`src/rtl/spi_cmd_pkg.sv`:
```
// Shared types and constants for the SPI command decoder.
// Opcode encoding, FSM state encoding and field widths.
package spi_cmd_pkg;

  localparam int OPC_W     = 4;
  localparam int ERR_CNT_W = 8;

  typedef enum logic [OPC_W-1:0] {
    OP_NOP      = 4'h0,
    OP_SETPOINT = 4'h1,
    OP_KP       = 4'h2,
    OP_CTRL     = 4'h3,
    OP_COMMIT   = 4'h4
  } opcode_e;

  typedef enum logic [1:0] {
    ST_IDLE,
    ST_CAPTURE,
    ST_APPLY,
    ST_WAIT_LOW
  } state_e;

endpackage

```
`src/rtl/spi_valid_sync.sv`:
```
// Two-flop synchroniser for the SPI word-valid level plus a rising-edge pulse
// taken on the synchronised level.
module spi_valid_sync (
  input  logic clk,
  input  logic rst,
  input  logic din,
  output logic level,
  output logic rise
);

  logic v_s1;
  logic v_s2;
  logic v_s2_d;

  always_ff @(posedge clk or posedge rst) begin
    if (rst) begin
      v_s1   <= 1'b0;
      v_s2   <= 1'b0;
      v_s2_d <= 1'b0;
    end else begin
      v_s1   <= din;
      v_s2   <= v_s1;
      v_s2_d <= v_s2;
    end
  end

  assign level = v_s2;
  assign rise  = v_s2 & ~v_s2_d;

endmodule

```
`src/rtl/spi_cmd_decoder.sv`:
```
// Decodes completed SPI words into setpoint / kp / enable register writes.
// Define SPI_CMD_SHADOW_EN to stage writes in shadows applied by a COMMIT opcode.
import spi_cmd_pkg::*;

module spi_cmd_decoder #(
  parameter int WIDTH    = 16,
  parameter int KP_RESET = 1
) (
  input  logic                   sys_clk,
  input  logic                   sys_reset,
  input  logic [WIDTH-1:0]       mosi_buffer,
  input  logic                   mosi_buffer_valid,
  output logic [WIDTH-OPC_W-1:0] setpoint,
  output logic [WIDTH-OPC_W-1:0] kp,
  output logic                   ctrl_enable,
  output logic                   cmd_update,
  output logic                   cmd_error,
  output logic [ERR_CNT_W-1:0]   err_count
);

  localparam int DATA_W = WIDTH - OPC_W;

  function automatic logic [ERR_CNT_W-1:0] sat_inc(input logic [ERR_CNT_W-1:0] v);
    return (&v) ? v : v + ERR_CNT_W'(1);
  endfunction

  logic v_level;
  logic v_rise;

  spi_valid_sync u_sync (
    .clk   (sys_clk),
    .rst   (sys_reset),
    .din   (mosi_buffer_valid),
    .level (v_level),
    .rise  (v_rise)
  );

  state_e state_q;
  state_e state_d;

  always_ff @(posedge sys_clk or posedge sys_reset) begin
    if (sys_reset) state_q <= ST_IDLE;
    else           state_q <= state_d;
  end

  // WAIT_LOW guarantees one frame per valid assertion however long it is held.
  always_comb begin
    state_d = state_q;
    case (state_q)
      ST_IDLE:     if (v_rise) state_d = ST_CAPTURE;
      ST_CAPTURE:  state_d = ST_APPLY;
      ST_APPLY:    state_d = ST_WAIT_LOW;
      ST_WAIT_LOW: if (!v_level) state_d = ST_IDLE;
      default:     state_d = ST_IDLE;
    endcase
  end

  // Stage p0: frame capture (datapath, no reset needed)
  logic [WIDTH-1:0] frame_p0;

  always_ff @(posedge sys_clk) begin
    if (state_q == ST_CAPTURE) frame_p0 <= mosi_buffer;
  end

  opcode_e           opc_p0;
  logic [DATA_W-1:0] data_p0;

  assign opc_p0  = opcode_e'(frame_p0[WIDTH-1 -: OPC_W]);
  assign data_p0 = frame_p0[DATA_W-1:0];

`ifdef SPI_CMD_SHADOW_EN
  logic [DATA_W-1:0] setpoint_sh;
  logic [DATA_W-1:0] kp_sh;
  logic              ctrl_enable_sh;
`endif

  // Stage p1: decode and register update
  always_ff @(posedge sys_clk or posedge sys_reset) begin
    if (sys_reset) begin
      setpoint       <= '0;
      kp             <= DATA_W'(KP_RESET);
      ctrl_enable    <= 1'b0;
      cmd_update     <= 1'b0;
      cmd_error      <= 1'b0;
      err_count      <= '0;
`ifdef SPI_CMD_SHADOW_EN
      setpoint_sh    <= '0;
      kp_sh          <= DATA_W'(KP_RESET);
      ctrl_enable_sh <= 1'b0;
`endif
    end else begin
      cmd_update <= 1'b0;
      cmd_error  <= 1'b0;
      if (state_q == ST_APPLY) begin
        case (opc_p0)
          OP_NOP: ;
`ifdef SPI_CMD_SHADOW_EN
          OP_SETPOINT: setpoint_sh <= data_p0;
          OP_KP:       kp_sh       <= data_p0;
          OP_CTRL: begin
            ctrl_enable_sh <= data_p0[0];
            if (data_p0[1]) err_count <= '0;
          end
          OP_COMMIT: begin
            setpoint    <= setpoint_sh;
            kp          <= kp_sh;
            ctrl_enable <= ctrl_enable_sh;
            cmd_update  <= 1'b1;
          end
`else
          OP_SETPOINT: begin
            setpoint   <= data_p0;
            cmd_update <= 1'b1;
          end
          OP_KP: begin
            kp         <= data_p0;
            cmd_update <= 1'b1;
          end
          OP_CTRL: begin
            ctrl_enable <= data_p0[0];
            cmd_update  <= 1'b1;
            if (data_p0[1]) err_count <= '0;
          end
`endif
          default: begin
            cmd_error <= 1'b1;
            err_count <= sat_inc(err_count);
          end
        endcase
      end
    end
  end

endmodule

```
`config.mk`:
```
export PLATFORM = asap7
export DESIGN_NAME = spi_cmd_decoder
export DESIGN_NICKNAME = d
export VERILOG_FILES = /design/src/rtl/spi_cmd_pkg.sv /design/src/rtl/spi_valid_sync.sv /design/src/rtl/spi_cmd_decoder.sv
export SDC_FILE = /design/constraint.sdc
export NUM_CORES = 1
export LEC_CHECK = 0
export BUFFER_PORTS_ARGS = -buffer_cell BUFx2_ASAP7_75t_R
export CAP_MARGIN = 20
export CORE_MARGIN = 1.2
export CORE_UTILIZATION = 40
export CORNER = TC
export CTS_CLUSTER_DIAMETER = 40
export DETAILED_ROUTE_END_ITERATION = 8
export PLACE_DENSITY = 0.72
export SYNTH_ARGS = -nofsm -noshare
export SYNTH_HDL_FRONTEND = slang
export SYNTH_SLANG_ARGS = --single-unit
```
`constraint.sdc`:
```
# times in ps, capacitances in fF
create_clock -name sys_clk -period 340 [get_ports sys_clk]
set_clock_uncertainty 15 [all_clocks]
set_input_delay 0 -clock sys_clk [delete_from_list [all_inputs] [get_ports sys_clk]]
set_output_delay 0 -clock sys_clk [all_outputs]
set_load 2 [all_outputs]
```
* Word level (Yosys, flattened, before mapping)
Index checks and enable logic that the tools add are counted.
** Word-level totals
- Bits in registers :: 56
- Latch bits :: 0
- RAM bits :: 0
- ROM bits :: 0
- Input bits :: 19
- Output and inout port bits :: 35
- Word-level logic and storage cells :: 46
- Memories :: 0
** Cells by class
- $add $sub $neg :: 1
- Multipliers :: 0
- Divide/modulo/power cells :: 0
- Magnitude comparators :: 0
- Eq/ne operators :: 10
- Shift operators :: 0
- Multiplexer cells :: 10
- Bitwise operators :: 3
- Reduce and logical (&&, ||, !) cells :: 11
** Operators by type and width (count)
- $mux 8 :: 2
- $pmux 8 s2 :: 1
- $add 8x1->8 const B :: 1
- $eq 4x2->1 const B :: 2
- $pmux 2 s4 :: 1
- $reduce_and 2->1 :: 4
- $reduce_and 8->1 :: 1
- $reduce_or 3->1 :: 2
- $eq 2x2->1 const B :: 2
- $eq 4x1->1 const B :: 1
- $logic_not 4->1 :: 1
- $mux 1 :: 4
- $mux 2 :: 2
- $ne 2x1->1 const B :: 2
- $ne 2x2->1 const B :: 2
- $reduce_and 4->1 :: 1
- $reduce_or 4->1 :: 1
- $eq 2x1->1 const B :: 1
- $logic_not 2->1 :: 1
- $not 1->1 :: 2
- $and 1x1->1 :: 1

* Depth between registers and ports, before layout
Gate-level depths: netlist (run 1).
- Word-level depth :: 4
- Depth in mapped cells :: 7
- Gate-level depth less buffers :: 4

* Cells and area by module
Synthesis (run 1) repeated with hierarchy kept, for this count alone.
** Second synthesis, totals
- Cell total of the unflattened synthesis :: 257
- Area total of the unflattened synthesis :: 37.077 um2
** By module, submodules not included
- spi_cmd_decoder :: times used 1, cells each 249, area each 35.575 um2
- spi_valid_sync :: times used 1, cells each 8, area each 1.502 um2

* Least setup slack after synthesis (run 1)
No wires, ideal clock.
- Path type :: register -> register
- Start :: register err_count[1]
- End :: register err_count[7]
- Data arrival time :: 279.9 ps
- Data required time :: 315.5 ps
- Path slack :: 35.6 ps
- Stages on the path, launching flop included :: 8
- Path buffers :: 3
- Period minus slack after synthesis :: 304.4 ps
- Path through :: DFFASRHQNx1 -> BUFx6f -> OR5x1 -> BUFx6f -> OR4x1 -> BUFx6f -> OAI21x1 -> OAI22x1
** Between the ends
- Longest elaborated chain between the ends :: 3
- Elaborated cells between the ends (all ways) :: 6
** RTL lines
- start: declaration :: line spi_cmd_decoder.sv:18 : output logic [ERR_CNT_W-1:0] err_count
- start signal: assignment :: line spi_cmd_decoder.sv:127 : err_count <= sat_inc(err_count);
- $add 8x1->8 or $reduce_and 8->1 (tied branches) :: line spi_cmd_decoder.sv:24 : return (&v) ? v : v + ERR_CNT_W'(1);
- $mux 8 or $ne 2x1->1 (tied branches)
- $pmux 8 s2 or $reduce_and 4->1 (tied branches)
Several ways; a longest one is shown, not always the timed one. The select of a mux whose other input is x is not followed.
A chain may end at the register's enable or synchronous reset.

* Worst setup path after layout (run 1)
- Start :: register err_count[3]
- End :: register err_count[7]
The elaborated chain is that of the path after synthesis.

==> results of run 1 <==
-- state kept, by name, indices dropped and copies added (netlist names) --
signal,cells
cmd_error,1
kp,12
u_sync.level,1
frame_p0,16
setpoint,12
cmd_update,1
u_sync.v_s1,1
err_count,8
ctrl_enable,1
u_sync.v_s2_d,1
state_q,2
-- synthesized netlist by cell type (all sizes together) (2+ instances only) --
| cell type | count |
|---|---|
| NOR2 | 16 |
| OR4 | 3 |
| DFFHQN | 16 |
| OA211 | 8 |
| OR3 | 5 |
| INV | 42 |
| OR2 | 6 |
| NAND2 | 28 |
| AO21 | 18 |
| BUF | 13 |
| AND3 | 2 |
| DFFASRHQN | 40 |
| OAI22 | 9 |
| OAI21 | 3 |
| AND2 | 4 |
| AND5 | 2 |
| OA21 | 27 |
-- cell families after synthesis --
group                  after synthesis  synth area share
other                                1           0.00119
AO/OA/AOI/OAI                       68             0.200
AND/OR/NAND/NOR                     69             0.174
flip-flops                          56             0.541
buffers and inverters               55            0.0832
-- routing by layer --
layer / global-route usage / up-vias
M3: 0.132 / 162
M7: 0 / -
M6: 0 / 0
M5: 0.0180 / 0
M2: 0.138 / 1489
M1: - / 1103
M4: 0.0223 / 37
-- final cells by class --
class,count,area (µm²)
Inverter,42,1.84
Multi-Input combinational cell,137,13.7
Tie cell,40,1.75
Sequential cell,56,19.8
Clock inverter,2,0.190
Tap cell,68,1.98
Fill cell,453,37.4
Timing Repair Buffer,137,10.1
Clock buffer,6,0.437
-- critical path: stages, from the launching register on --
cell and delay [ps]:
DFFASRHQNx1 81, OR5x1 50, OR4x1 64, OAI21x1 59, OAI22x1 25
-- power groups by stage --
stage	Clock [mW]	Sequential, mW	Combinational, mW
floorplan	0	0.388	0.331
global placement	0	0.391	0.420
detailed placement	0	0.392	0.424
CTS	0.0856	0.384	0.469
global route	0.0923	0.390	0.493
finish	0.0846	0.384	0.467
-- how the worst min path moves through the flow --
| stage | end | cells after the start | slack (ps) |
|---|---|---|---|
| after global placement | u_sync.v_s1 | 1 | -10 |
| final | frame_p0[6] | 6 | 2 |
| after global routing | frame_p0[14] | 6 | 0.8 |
| after floorplan | u_sync.v_s1 | 0 | -25 |
| after detailed placement | u_sync.v_s1 | 1 | -9 |
| after CTS | frame_p0[7] | 6 | 1 |
-- stage by stage --
| stage | instance area [µm²] | setup WS (ps) | hold WS, ps | cells | utilization |
|---|---|---|---|---|---|
| after floorplan | 38.3 | 35.6 | -25.4 | 288 | - |
| after global routing | 49.8 | 35.6 | 0.760 | 488 | 0.571 |
| after CTS | 49.6 | 47.1 | 1.09 | 485 | 0.569 |
| final | 49.8 | 44.8 | 2.20 | 488 | 0.571 |
| after global placement | 43.7 | 55.0 | -9.52 | 404 | 0.501 |
| after detailed placement | 43.7 | 49.6 | -9.46 | 404 | 0.501 |
==> results.ini, run 1 <==
[worst_hold_path]
hold_class=in -> reg
min_from=mosi_buffer[6]

[final_layout]
final_cell_mix=BUFx2 (135), INVx1 (42), DFFASRHQNx1 (40), TIEHIx1 (40), NAND2x1 (28)
layout_commonest_cell=BUFx2
syn_to_final_growth_pct=36.1
drive_above_1_share=0.452
diodes=0
num-nets-final=438

[synth]
syn_avg_cell_area_um2=0.147
netlist_instances=249
synthArstFlopShare=0.714
synth_area_leaders=DFFASRHQNx1 (41%), DFFHQNx1 (13%), OA21x2 (7.5%), NAND2x1 (6.7%), INVx1 (5.0%)
synth_cell_types=28
synthesis.area_um2=36.6
yosysSeqAreaShare=0.541
synth.top_cell.area_share=0.414
synth_top_area_cell=DFFASRHQNx1
synth_seq_cells=56
synth_warnings=1
synthFlopType=DFFASRHQNx1

[pwr]
clkPwrFrac=0.090
power_density_mw_per_mm2=18800
totalPowerFinal_mw=0.936
seq_power_share=0.410
power.ir.vdd_worst_v=0.00470
p_sw_mw=0.353
intPower_mw=0.583
cellLeakagePower_nw=35.3
swShare=0.377
combPwrFrac=0.499

[routing]
m3_length_um=342
routedLengthm2_um=266
vias=2791
wl_per_cell_um=1.45
m4_length_um=65
dr.max_layer_used=M5
ant_nets=0
firstDrtPassIters=4
drc=0
avgViaCountPerCell=5.72
wirelength_um=707
drt_iter0_drc=101

[clock_network]
cts_htree_levels=2
cts_setup_buffers=0
cts_max_path_buffers=2
insertion_delay_ps=62
cts-resized-gates=0
cts_tree=built
clkSlewWorstSetupHoldPaths_ps=54
cts_sinks=56
numCtsBuffers=5
cts_hold_buf=73
root_buffer=BUFx2

[floorplan]
dieWidth_um=12.0
fp.coreArea_um2=87.2
rows=34
start_util=0.420
die_y_um=12.0
die-area_um2=143
io_pins=54

[worst_setup_path]
endpoint_kind=register
endpoint=err_count[7]
crit_type=reg -> reg
critPathMaxFanout=9
r2r_start=err_count[3]
reg2reg_slack_ps=45
reg2reg_to=err_count[7]
crit_start=err_count[3]
reg2reg_depth=4
start_kind=register
required_ps=386
critPathArrivalTime_ps=342

[placement]
dp_hpwl_um=469
gp_routability_congestion=0.550
buffer_ports.inserted=53

[timing]
min_period_ps=295
slew-limit-headroom=0.578
fin_tns_setup_ps=0
finalMaxSlewViolations=0
worst_pin_slew_ps=135
setup_viol=0
min_period_over_period=0.868
hold_viol_final=0
rsz0062_at_grt=no
fmax_mhz=3390

[run]
drv_cap=0

[grt]
grt_max_degree=33
grt_pass1_wl_mm=1.18
grt_pass1_vias=2713
grt_overflow_total=0
grt_util_all_layers=0.0635

[outcome]
status=complete, no violations

No activity file was read; power rests on OpenSTA's default activity.
==> run 2, diff against run 1 <==
--- a/config.mk
+++ b/config.mk
@@ -5,6 +5,7 @@
 export SDC_FILE = /design/constraint.sdc
 export NUM_CORES = 1
 export LEC_CHECK = 0
+export ABC_AREA = 1
 export BUFFER_PORTS_ARGS = -buffer_cell BUFx2_ASAP7_75t_R
 export CAP_MARGIN = 20
 export CORE_MARGIN = 1.2
==> run 2 against run 1 <==
  * Final cell count is 7.4% higher
  * Die area is 3.8% higher
  * Flip-flop and latch count stayed put
  * Area after synthesis is 4.7% higher
  * Design area is 4.7% higher
  * Maximum frequency is 7.7% higher
  * Utilization is 0.34 points lower
  * Worst hold slack better by 0.12 ps
  * Worst setup slack better by 21 ps
==> results.ini, run 2 <==
[floorplan]
io_pins=54
rows=35
dieWidth_um=12.2
die-area_um2=149
fp.coreArea_um2=91.9
start_util=0.418
die_y_um=12.2

[grt]
grt_overflow_total=0
grt_util_all_layers=0.0614
grt_pass1_vias=2809
grt_pass1_wl_mm=1.22
grt_max_degree=26

[synth]
synth_cell_types=25
yosys.area_share.simple=0.210
synth_area_leaders=DFFASRHQNx1 (40%), DFFHQNx1 (12%), NOR2x1 (9.1%), AO21x1 (8.0%), INVx1 (5.9%)
synth_fa_ha_area_frac=0
yosysMostFrequentCell=INVx1
synth_xor_area_frac=0
synthArstFlopShare=0.714
synth_comb_area_leader=simple AND/OR/NAND/NOR gates
synth_warnings=1
synthesis.area_um2=38.4
netlist_instances=275
synth_top_area_cell=DFFASRHQNx1
yosysSeqAreaShare=0.517
synth.top_cell.area_share=0.395
synthFlopType=DFFASRHQNx1
syn_avg_cell_area_um2=0.139
synthTopCellsByCount=INVx1 (52), DFFASRHQNx1 (40), NOR2x1 (40)
synth_seq_cells=56
synth_compound_area_frac=0.175

[worst_setup_path]
critPathMaxFanout=24
crit_start=state_q[1]
crit_type=reg -> reg
critPathArrivalTime_ps=305
endpoint_kind=register
reg2reg_depth=6
start_kind=register
required_ps=371
r2r_start=state_q[1]

[final_layout]
num-nets-final=472
largest_register_ffs=16
final_cell_mix=BUFx2 (141), INVx1 (52), NOR2x1 (40), DFFASRHQNx1 (40), TIEHIx1 (40)
top_regs=frame_p0: 16 flops, kp: 12 flops, setpoint: 12 flops
fin_util=0.568
drive_above_1_share=0.390
finish.instance_area_um2=52.2
diodes=0
stdcell_count=524
fillers=490
regMostFlops=frame_p0
layout_commonest_cell=BUFx2
syn_to_final_growth_pct=36.0

[timing]
min_period_ps=274
setup_viol=0
slew-limit-headroom=0.722
min_period_over_period=0.806
fin_tns_setup_ps=0
finalMaxSlewViolations=0
worst_pin_slew_ps=89.0
fmax_mhz=3650
rsz0062_at_grt=no
hold_viol_final=0
fin_ws_ps=65.8

[placement]
dp_hpwl_um=481
post-place-ws_ps=72.0
gp_routability_congestion=0.533
buffer_ports.inserted=53
dp.cells=433
placed_area_um2=45.3

[clock_network]
numCtsBuffers=5
cts_hold_buf=83
cts_tree=built
insertion_delay_ps=62
cts-resized-gates=0
cts_max_path_buffers=2
cts_htree_levels=2
clkSlewWorstSetupHoldPaths_ps=52
root_buffer=BUFx2
cts_setup_buffers=0
cts_sinks=56

[pwr]
power.ir.vdd_worst_v=0.00447
cellLeakagePower_nw=36.4
power_density_mw_per_mm2=18500

[outcome]
status=complete, no violations

[routing]
vias=2780
m3_length_um=350
m4_length_um=56
avgViaCountPerCell=5.31
ant_nets=0
drt_iter0_drc=33
wl_per_cell_um=1.35
wirelength_um=707
firstDrtPassIters=3
drc=0
routedLengthm2_um=272

[run]
drv_cap=0

[worst_hold_path]
hold_class=in -> async

==> run 2: stage by stage <==
step	hold slack, ps	total power [mW]
global placement	-9.34	0.821
finish	2.32	0.964
detailed placement	-9.37	0.826
CTS	0.357	0.968
floorplan	-25.4	0.737
global route	0.745	1.00
==> run 2: area by class of cell <==
type                    count  area, µm²  area share
flip-flops and latches     56       19.8       0.380
clock buffers               6      0.569      0.0109
clock inverters             2      0.219     0.00419
repair buffers            141       10.4       0.198
tie cells                  40       1.75      0.0335
multi-input cells         152       14.8       0.283
inverters                  57       2.61      0.0500
well taps                  70       2.04      0.0391
==> run 2: final timing paths <==
kind                                 to  slack [ps]
min                               kp[0]           2
min in group sys_clk       frame_p0[11]           3
max in group asynchronous    state_q[1]         236
max                         setpoint[0]          66
min reg2reg                u_sync.level          29
max reg2reg                 setpoint[0]          66
==> run 2: power breakdown <==
group | total (mW) | switching (mW) | leakage, nW | internal [mW]
logic | 0.473 | 0.238 | 25.2 | 0.235
clock network | 0.0969 | 0.0651 | 0.929 | 0.0318
registers | 0.394 | 0.0761 | 10.3 | 0.318
total | 0.964 | 0.379 | 36.4 | 0.584
==> run 2: logic make-up after synthesis <==
group / Yosys count
AO/OA/AOI/OAI: 68
buffers and inverters: 66
flip-flops: 56
other: 1
AND/OR/NAND/NOR: 84
==> run 2: critical path, cell delays in order (launching register included) <==
cell         delay (ps)
DFFASRHQNx1          75
INVx2                17
NAND2x2              21
NOR2x1               21
NAND3x1              17
BUFx3                45
OA21x2               36
==> run 2: metal layers <==
layer,global-route usage,vias to the layer above,share of wire
M7,0,-,0
M6,0,0,0
M5,0.0184,0,0.040
M4,0.0216,32,0.079
M3,0.130,117,0.50
M2,0.128,1481,0.38
M1,-,1150,-
==> run 3, diff against run 2 <==
--- a/config.mk
+++ b/config.mk
@@ -5,7 +5,7 @@
 export SDC_FILE = /design/constraint.sdc
 export NUM_CORES = 1
 export LEC_CHECK = 0
-export ABC_AREA = 1
+export ABC_AREA = 0
 export BUFFER_PORTS_ARGS = -buffer_cell BUFx2_ASAP7_75t_R
 export CAP_MARGIN = 20
 export CORE_MARGIN = 1.2
@@ -13,7 +13,7 @@
 export CORNER = TC
 export CTS_CLUSTER_DIAMETER = 40
 export DETAILED_ROUTE_END_ITERATION = 8
-export PLACE_DENSITY = 0.72
+export PLACE_DENSITY = 0.74
 export SYNTH_ARGS = -nofsm -noshare
 export SYNTH_HDL_FRONTEND = slang
 export SYNTH_SLANG_ARGS = --single-unit
==> constraint.sdc (replaced) <==
# times in ps, capacitances in fF
create_clock -name sys_clk -period 240 [get_ports sys_clk]
set_clock_uncertainty 15 [all_clocks]
set_input_delay 0 -clock sys_clk [delete_from_list [all_inputs] [get_ports sys_clk]]
set_output_delay 0 -clock sys_clk [all_outputs]
set_load 2 [all_outputs]
==> run 3 against run 2 <==
  * Flip-flop and latch count unchanged
  * Sequential share of layout area down 0.15 points
  * Clock power up 41%
  * The run now ends with negative setup slack unresolved
  * Clock-buffer cell count unchanged
  * Sequential power up 36%
  * Largest cell class unchanged
==> results.ini, run 3 (synthesized netlist as in run 1, its figures left out) <==
[timing]
worst_pin_slew_ps=178
fin_ws_ps=-21.1
slew-limit-headroom=0.444
setup_viol=8
fmax_mhz=3830
min_period_ps=261
hold_viol_final=0
hold_ws_ps=3.32
min_period_over_period=1.09
finalMaxSlewViolations=0
rsz0062_at_grt=yes

[worst_hold_path]
hold_class=in -> reg
hold_depth=6
worstHoldEndpoint=frame_p0[10]
min_from=mosi_buffer[10]

[clock_network]
numCtsBuffers=5
root_buffer=BUFx2
cts_sinks=56
clkSlewWorstSetupHoldPaths_ps=53
cts_htree_levels=2
insertion_delay_ps=60
cts_max_path_buffers=2
cts_tree=built

[final_layout]
regMostFlops=frame_p0
largest_register_ffs=16
layout_commonest_cell=BUFx2
num-nets-final=455
syn_to_final_growth_pct=43.0
diodes=0
fin_util=0.600
drive_above_1_share=0.476
top_regs=frame_p0: 16 flops, kp: 12 flops, setpoint: 12 flops
final_cell_mix=BUFx2 (131), INVx1 (41), DFFASRHQNx1 (40), TIEHIx1 (40), NAND2x1 (28)

[outcome]
status=complete, but fails checks
violations=negative setup slack

[routing]
ant_nets=0
wirelength_um=737
avgViaCountPerCell=5.54
m3_length_um=373
firstDrtPassIters=4
drt_iter0_drc=100
wl_per_cell_um=1.46
vias=2799
drc=0
routedLengthm2_um=275
m4_length_um=52

[floorplan]
io_pins=54
dieWidth_um=12.0
start_util=0.420
rows=34
die-area_um2=143
fp.coreArea_um2=87.2
die_y_um=12.0

[worst_setup_path]
endpoint_kind=register
start_kind=register
critPathArrivalTime_ps=292
crit_start=err_count[2]
critPathMaxFanout=5
crit_chain=OR5x1 > OR4x2 > OA211x2 > OAI22x1
reg2reg_depth=4
required_ps=271
critical-path-top-delay-family=simple AND/OR/NAND/NOR gates
path_depth=4
r2r_start=err_count[2]
max_stage_delay_ps=71
reg2reg_slack_ps=-21
slowest_stage=DFFASRHQNx1
reg2reg_to=err_count[6]
crit_type=reg -> reg
critical_path_buf_inv_count=0

[pwr]
cellLeakagePower_nw=39.7
power_density_mw_per_mm2=26300
power.ir.vdd_worst_v=0.00771
totalPowerFinal_mw=1.38

[placement]
dp_hpwl_um=496
buffer_ports.inserted=53
gp_routability_congestion=0.560
post-place-ws_ps=-35.6

[grt]
grt_pass1_vias=2725
grt_util_all_layers=0.0658
grt_pass1_wl_mm=1.22
grt_overflow_total=0
grt_max_degree=41

[run]
drv_cap=0

run 3: cell types whose count changed in the layout (fill, tap and decap cells not counted), sizes merged, moves of 8 or more:
cell / delta
AO21: -17
BUF: +12
INV: -16
NOR2: -27
OA21: +14
OA211: +8
OAI21: -15
OAI22: +9
run 3: what timing repair did:
item	4_1_cts	5_1_grt
setup endpoints to repair	8	32
resized for setup	1	4
pin swaps	9	2
gates cloned	1	0
hold buffers	72	1
setup buffers	1	0
endpoints found under the hold margin	57	1
run 3: metrics by stage:
stage                     cells  cell area [µm²]  TNS (ps)
after CTS                   504             52.1      -147
after floorplan             288             38.4     -1027
final                       505             52.4      -155
after global routing        505             52.4      -183
after global placement      422             45.7      -229
after detailed placement    422             45.7      -261
run 3: final cells by class:
class | instances | area [µm²]
Clock buffer | 6 | 0.569
Multi-Input combinational cell | 138 | 13.9
Fill cell | 448 | 34.9
Tap cell | 68 | 1.98
Tie cell | 40 | 1.75
Sequential cell | 56 | 19.8
Inverter | 42 | 1.85
Clock inverter | 2 | 0.423
Timing Repair Buffer | 153 | 12.1
run 3: how the worst max path moves through the flow:
stage                    to
4_1_cts        err_count[2]
6_report       err_count[6]
5_1_grt        err_count[6]
3_5_place_dp   err_count[3]
2_1_floorplan  err_count[0]
3_3_place_gp   err_count[3]
run 3: power by group:
group	leakage, nW	internal (mW)	total, mW	switching, mW
clock	0.901	0.0450	0.137	0.0922
sequential	10.6	0.463	0.536	0.0724
combinational	28.2	0.361	0.706	0.345
run 3: tightest hold or removal path, cell delays in order:
cell	delay, ps
BUFx2	15
BUFx2	17
BUFx2	17
BUFx2	17
BUFx2	17
AO21x1	19
run 3: routing by layer:
metal / global-route usage / up-vias / part of all wire
M7: 0 / - / 0
M6: 0 / 0 / 0
M5: 0.0192 / 0 / 0.046
M4: 0.0220 / 36 / 0.071
M3: 0.141 / 114 / 0.51
M2: 0.137 / 1509 / 0.37
M1: - / 1140 / -
